--- src/rtl/axi_pipe_chain.sv ---
// Elastic register chain: each stage adds INC to the payload and moves beats forward under valid/ready flow control.
// Optional input skid slot enabled by defining AXI_PIPE_CHAIN_SKID_EN.
module axi_pipe_chain #(
    parameter int          DWIDTH = 8,
    parameter int          STAGES = 2,
    parameter int unsigned INC    = 1
) (
    input  logic                          aclk_i,
    input  logic                          areset_i,
    input  logic                          valid_i,
    input  logic [DWIDTH-1:0]             data_i,
    output logic                          ready_o,
    output logic                          valid_o,
    output logic [DWIDTH-1:0]             data_o,
    input  logic                          ready_i,
    output logic [$clog2(STAGES+2)-1:0]   count_o
);

    localparam int CW = $clog2(STAGES+2);
    localparam logic [DWIDTH-1:0] INC_W = DWIDTH'(INC);

    // A beat moves across an interface only on a cycle where valid and ready are both 1;
    // valid never depends on ready, and a presented beat is held until it is taken.
    logic [STAGES-1:0] stage_valid;
    logic [DWIDTH-1:0] stage_data [STAGES];
    logic [STAGES-1:0] stage_ready;
    logic [STAGES-1:0] src_valid;
    logic [DWIDTH-1:0] src_data [STAGES];
    logic              in_valid;
    logic [DWIDTH-1:0] in_data;
    logic              in_xfer;
    logic              out_xfer;
    logic [CW-1:0]     count_q;

    // Stage k can load if it or any later stage has a hole, or the sink is taking a beat.
    always_comb begin
        stage_ready = '0;
        for (int k = 0; k < STAGES; k++) begin
            stage_ready[k] = ready_i;
            for (int j = k; j < STAGES; j++) begin
                if (!stage_valid[j]) stage_ready[k] = 1'b1;
            end
        end
    end

    always_comb begin
        src_valid = '0;
        for (int k = 0; k < STAGES; k++) src_data[k] = '0;
        src_valid[0] = in_valid;
        src_data[0]  = in_data;
        for (int k = 1; k < STAGES; k++) begin
            src_valid[k] = stage_valid[k-1];
            src_data[k]  = stage_data[k-1];
        end
    end

`ifdef AXI_PIPE_CHAIN_SKID_EN
    logic              skid_valid;
    logic [DWIDTH-1:0] skid_data;

    assign ready_o  = ~skid_valid;
    assign in_valid = skid_valid | valid_i;
    assign in_data  = skid_valid ? skid_data : data_i;

    // The slot catches the beat accepted on a cycle where stage 0 is blocked.
    always_ff @(posedge aclk_i) begin
        if (areset_i) begin
            skid_valid <= 1'b0;
            skid_data  <= '0;
        end else if (skid_valid) begin
            if (stage_ready[0]) skid_valid <= 1'b0;
        end else if (valid_i && !stage_ready[0]) begin
            skid_valid <= 1'b1;
            skid_data  <= data_i;
        end
    end
`else
    assign ready_o  = stage_ready[0];
    assign in_valid = valid_i;
    assign in_data  = data_i;
`endif

    assign in_xfer  = valid_i & ready_o;
    assign out_xfer = valid_o & ready_i;

    // Data only loads with a valid beat so a bubble leaves the old payload in place.
    always_ff @(posedge aclk_i) begin
        if (areset_i) begin
            stage_valid <= '0;
            for (int k = 0; k < STAGES; k++) stage_data[k] <= '0;
            count_q <= '0;
        end else begin
            for (int k = 0; k < STAGES; k++) begin
                if (stage_ready[k]) begin
                    stage_valid[k] <= src_valid[k];
                    if (src_valid[k]) stage_data[k] <= src_data[k] + INC_W;
                end
            end
            count_q <= count_q + CW'(in_xfer) - CW'(out_xfer);
        end
    end

    assign valid_o = stage_valid[STAGES-1];
    assign data_o  = stage_data[STAGES-1];
    assign count_o = count_q;

endmodule

--- config.mk ---
export PLATFORM = ihp-sg13g2
export DESIGN_NAME = axi_pipe_chain
export DESIGN_NICKNAME = d
export VERILOG_FILES = /design/src/rtl/axi_pipe_chain.sv
export SDC_FILE = /design/constraint.sdc
export NUM_CORES = 1
export LEC_CHECK = 0
export BUFFER_PORTS_ARGS = -buffer_cell sg13g2_buf_2
export CAP_MARGIN = 40
export CORE_MARGIN = 25
export CORE_UTILIZATION = 40
export CTS_BUF_LIST = sg13g2_buf_16
export CTS_CLUSTER_DIAMETER = 60
export DETAILED_ROUTE_END_ITERATION = 6
export SLEW_MARGIN = 20
export SYNTH_ARGS = -nofsm -noshare
export SYNTH_HDL_FRONTEND = slang
export SYNTH_SLANG_ARGS = --single-unit
--- constraint.sdc ---
create_clock -name aclk_i -period 1.07 [get_ports aclk_i]
set_input_delay 0.107 -clock aclk_i [delete_from_list [all_inputs] [get_ports aclk_i]]
set_output_delay 0.107 -clock aclk_i [all_outputs]
set_load 0.03 [all_outputs]
==> flow_summary.yaml <==
layout:
  nNetsFinal: 176
  drive_gt1_share_pct: 18.2
  diodes: 0
  fillers: 248
  seq_area_sq_um: 982
  finalNonFillerCells: 165
  final_common_cell: "buf_2"
  multi_input_area_sq_um: 827
  most-common-layout-cells: "buf_2 (23), tiehi (20), dfrbpq_1 (19)"
  area_delta_synth_final_pct: 32.6
  finalInstanceArea_sq_um: 2480
critical_path:
  slowest_delay_ns: 0.22
  cp.arrival_ns: 0.94
  path_cells: "and4_1, nand4_1, xor2_1, a21oi_1"
  cpMaxStageDelayCell: "dfrbpq_1"
  rr_worst_depth: 4
  worstSetupPathType: "reg2reg"
  worst-path-max-fanout: 5
  crit_required_ns: 1.08
  crit_path_start_kind: "register"
  endpoint_kind: "register"
yosys:
  synth.distinct_cells: 24
  synth_warnings: 1
  yosys.area.top_type: "dfrbpq_1"
  syn_inst: 110
  ys_ff_latch: 20
  synth_top_area_share_pct: 52.4
  synthTopCellsByArea: "dfrbpq_1 (52%), xor2_1 (7.0%), a21oi_1 (6.3%), o21ai_1 (6.3%), nor2_1 (4.7%)"
  avgSynthCellArea_sq_um: 17.0
  yosysSeqAreaShare_pct: 52.4
  syn_area_sq_um: 1870
clock_tree:
  cts_tree: "built"
  cts_buffers: 5
  clkLatencyLatePin_ns: 0.13
  postCtsSetupRepairBufs: 0
  cts_max_path_buffers: 2
  clock-sinks: 20
  clockRootBuffer: "buf_16"
  htreeDepth: 2
  cts_hold_repair.buffers: 0
  cts.clk_slew.worst_paths_ns: 0.02
  post_cts_resized: 0
drt:
  drtIter0Drc: 39
  ant_nets: 0
  vias: 854
  wire_per_inst_microns: 19.5
  drc_errors: 0
  vias_per_cell: 5.18
  wirelength_microns: 3220
  drtPass1Iterations: 3
sta:
  setup_violations: 0
  finalCritPeriodShare_pct: 86.8
  clock.fmax_mhz: 1080
  tightest_slew_ns: 0.161
  fin_skew_ns: 0.00146
  fanout_violations: 0
  fin_hold_ws_ns: 0.118
  slew-limit-headroom_pct: 93.6
  worst_slack_ns: 0.141
  period_needed_ns: 0.929
  hold_viol_final: 0
  fin_tns_setup_ns: 0
  report.final.slew_viol_count: 0
  rsz0062_at_grt: "false"
grt:
  grt_pass1_wl_microns: 5120
  globalRouteTotalUtil_pct: 3.38
  antenna_found_initial: 0
  grt_max_degree: 9
  grt.overflow.total: 0
  first_global_vias: 895
place:
  dp_hpwl_microns: 2620
  place_congestion: 0.492
  dpl.cell_count: 157
  dp_slack_ns: 0.154
  numPortBuffers: 23
  post_dp_cell_area_sq_um: 2240
floorplan:
  die_x_microns: 118
  io_pins: 24
  die-area_sq_um: 14000
  well_tap_count: 0
  core_area_sq_um: 4350
  start_util_pct: 43.0
  fp.dieH_microns: 118
  rows: 17
status:
  outcome: "finished, final reports clean"
worst_hold_path:
  hold_depth: 2
  hp-class: "in2reg"
job:
  max_cap_violations: 0
pwr:
  p_leak_nw: 129
  vdd_drop_max_mv: 4.39
  power.density_nw_per_um2: 893
## cell usage after synthesis
| cell type | number |
|---|---|
| dfrbpq_1 | 20 |
| a21oi_1 | 13 |
| o21ai_1 | 13 |
| nor2_1 | 12 |
| xor2_1 | 9 |
| nand2_1 | 7 |
| nand3_1 | 6 |
| nor3_1 | 4 |
| xnor2_1 | 4 |
| inv_1 | 3 |
| a21o_1 | 2 |
| and4_1 | 2 |
| nand2b_1 | 2 |
| nand4_1 | 2 |
| nor2b_1 | 2 |
| a22oi_1 | 1 |
| and2_1 | 1 |
| and2_2 | 1 |
| buf_1 | 1 |
| buf_2 | 1 |
| buf_8 | 1 |
| mux2_1 | 1 |
| nand3b_1 | 1 |
| tiehi | 1 |
## layout make-up
| class | instances | area share (%) |
|---|---|---|
| Sequential cell | 20 | 39.6 |
| Multi-Input combinational cell | 83 | 33.4 |
| Timing Repair Buffer | 31 | 10.8 |
| Clock buffer | 5 | 9.14 |
| Tie cell | 20 | 5.85 |
| Clock inverter | 3 | 0.658 |
| Inverter | 3 | 0.658 |
## kinds of logic after synthesis
family	after synthesis	share of synthesized area, %
AO/OA/AOI/OAI	29	14.5
XOR/XNOR	13	10.1
buffers and inverters	6	3.01
flip-flops	20	52.4
multiplexers	1	0.970
other	1	0.388
AND/OR/NAND/NOR	40	18.6
## worst max-delay path, delay by kind of cell (launching register included)
family / cells / cell delay (ns)
XOR/XNOR: 1 / 0.12
AND/OR/NAND/NOR: 2 / 0.37
flip-flops: 1 / 0.22
AO/OA/AOI/OAI: 1 / 0.08
## worst paths after layout
check	startpoint	endpoint	slack (ns)
setup / recovery	stage_data[0][1]	stage_data[0][15]	0.14
setup reg to reg	stage_data[0][1]	stage_data[0][15]	0.14
hold reg to reg	stage_data[0][8]	stage_data[0][8]	0.29
hold / removal	areset_i	stage_data[0][8]	0.12
## stage by stage
stage | utilization (%) | total power (W)
5_1_grt | 57.0 | 0.00229
3_3_place_gp | 51.4 | 0.00129
4_1_cts | 57.0 | 0.00223
3_5_place_dp | 51.4 | 0.00130
2_1_floorplan | - | 0.00123
6_report | 57.0 | 0.00222
## report_power, final
group          internal, W  switching (W)  total (W)
clock             0.000687       0.000238   0.000926
sequential         0.00108      0.0000283    0.00111
combinational    0.0000755       0.000106   0.000181
## metal layers
| layer | track usage, % | part of all wire, % | wire length, microns |
|---|---|---|---|
| Metal5 | 0 | 0 | 0 |
| Metal4 | 0 | 1.1 | 35 |
| Metal3 | 5.66 | 46 | 1480 |
| Metal2 | 8.12 | 53 | 1710 |
## flip-flops by register name, indices dropped and copies added, names as in the netlist
register     flops
stage_data      16
count_o          2
stage_valid      2
Note: power is estimated with default switching activity, not from simulation.
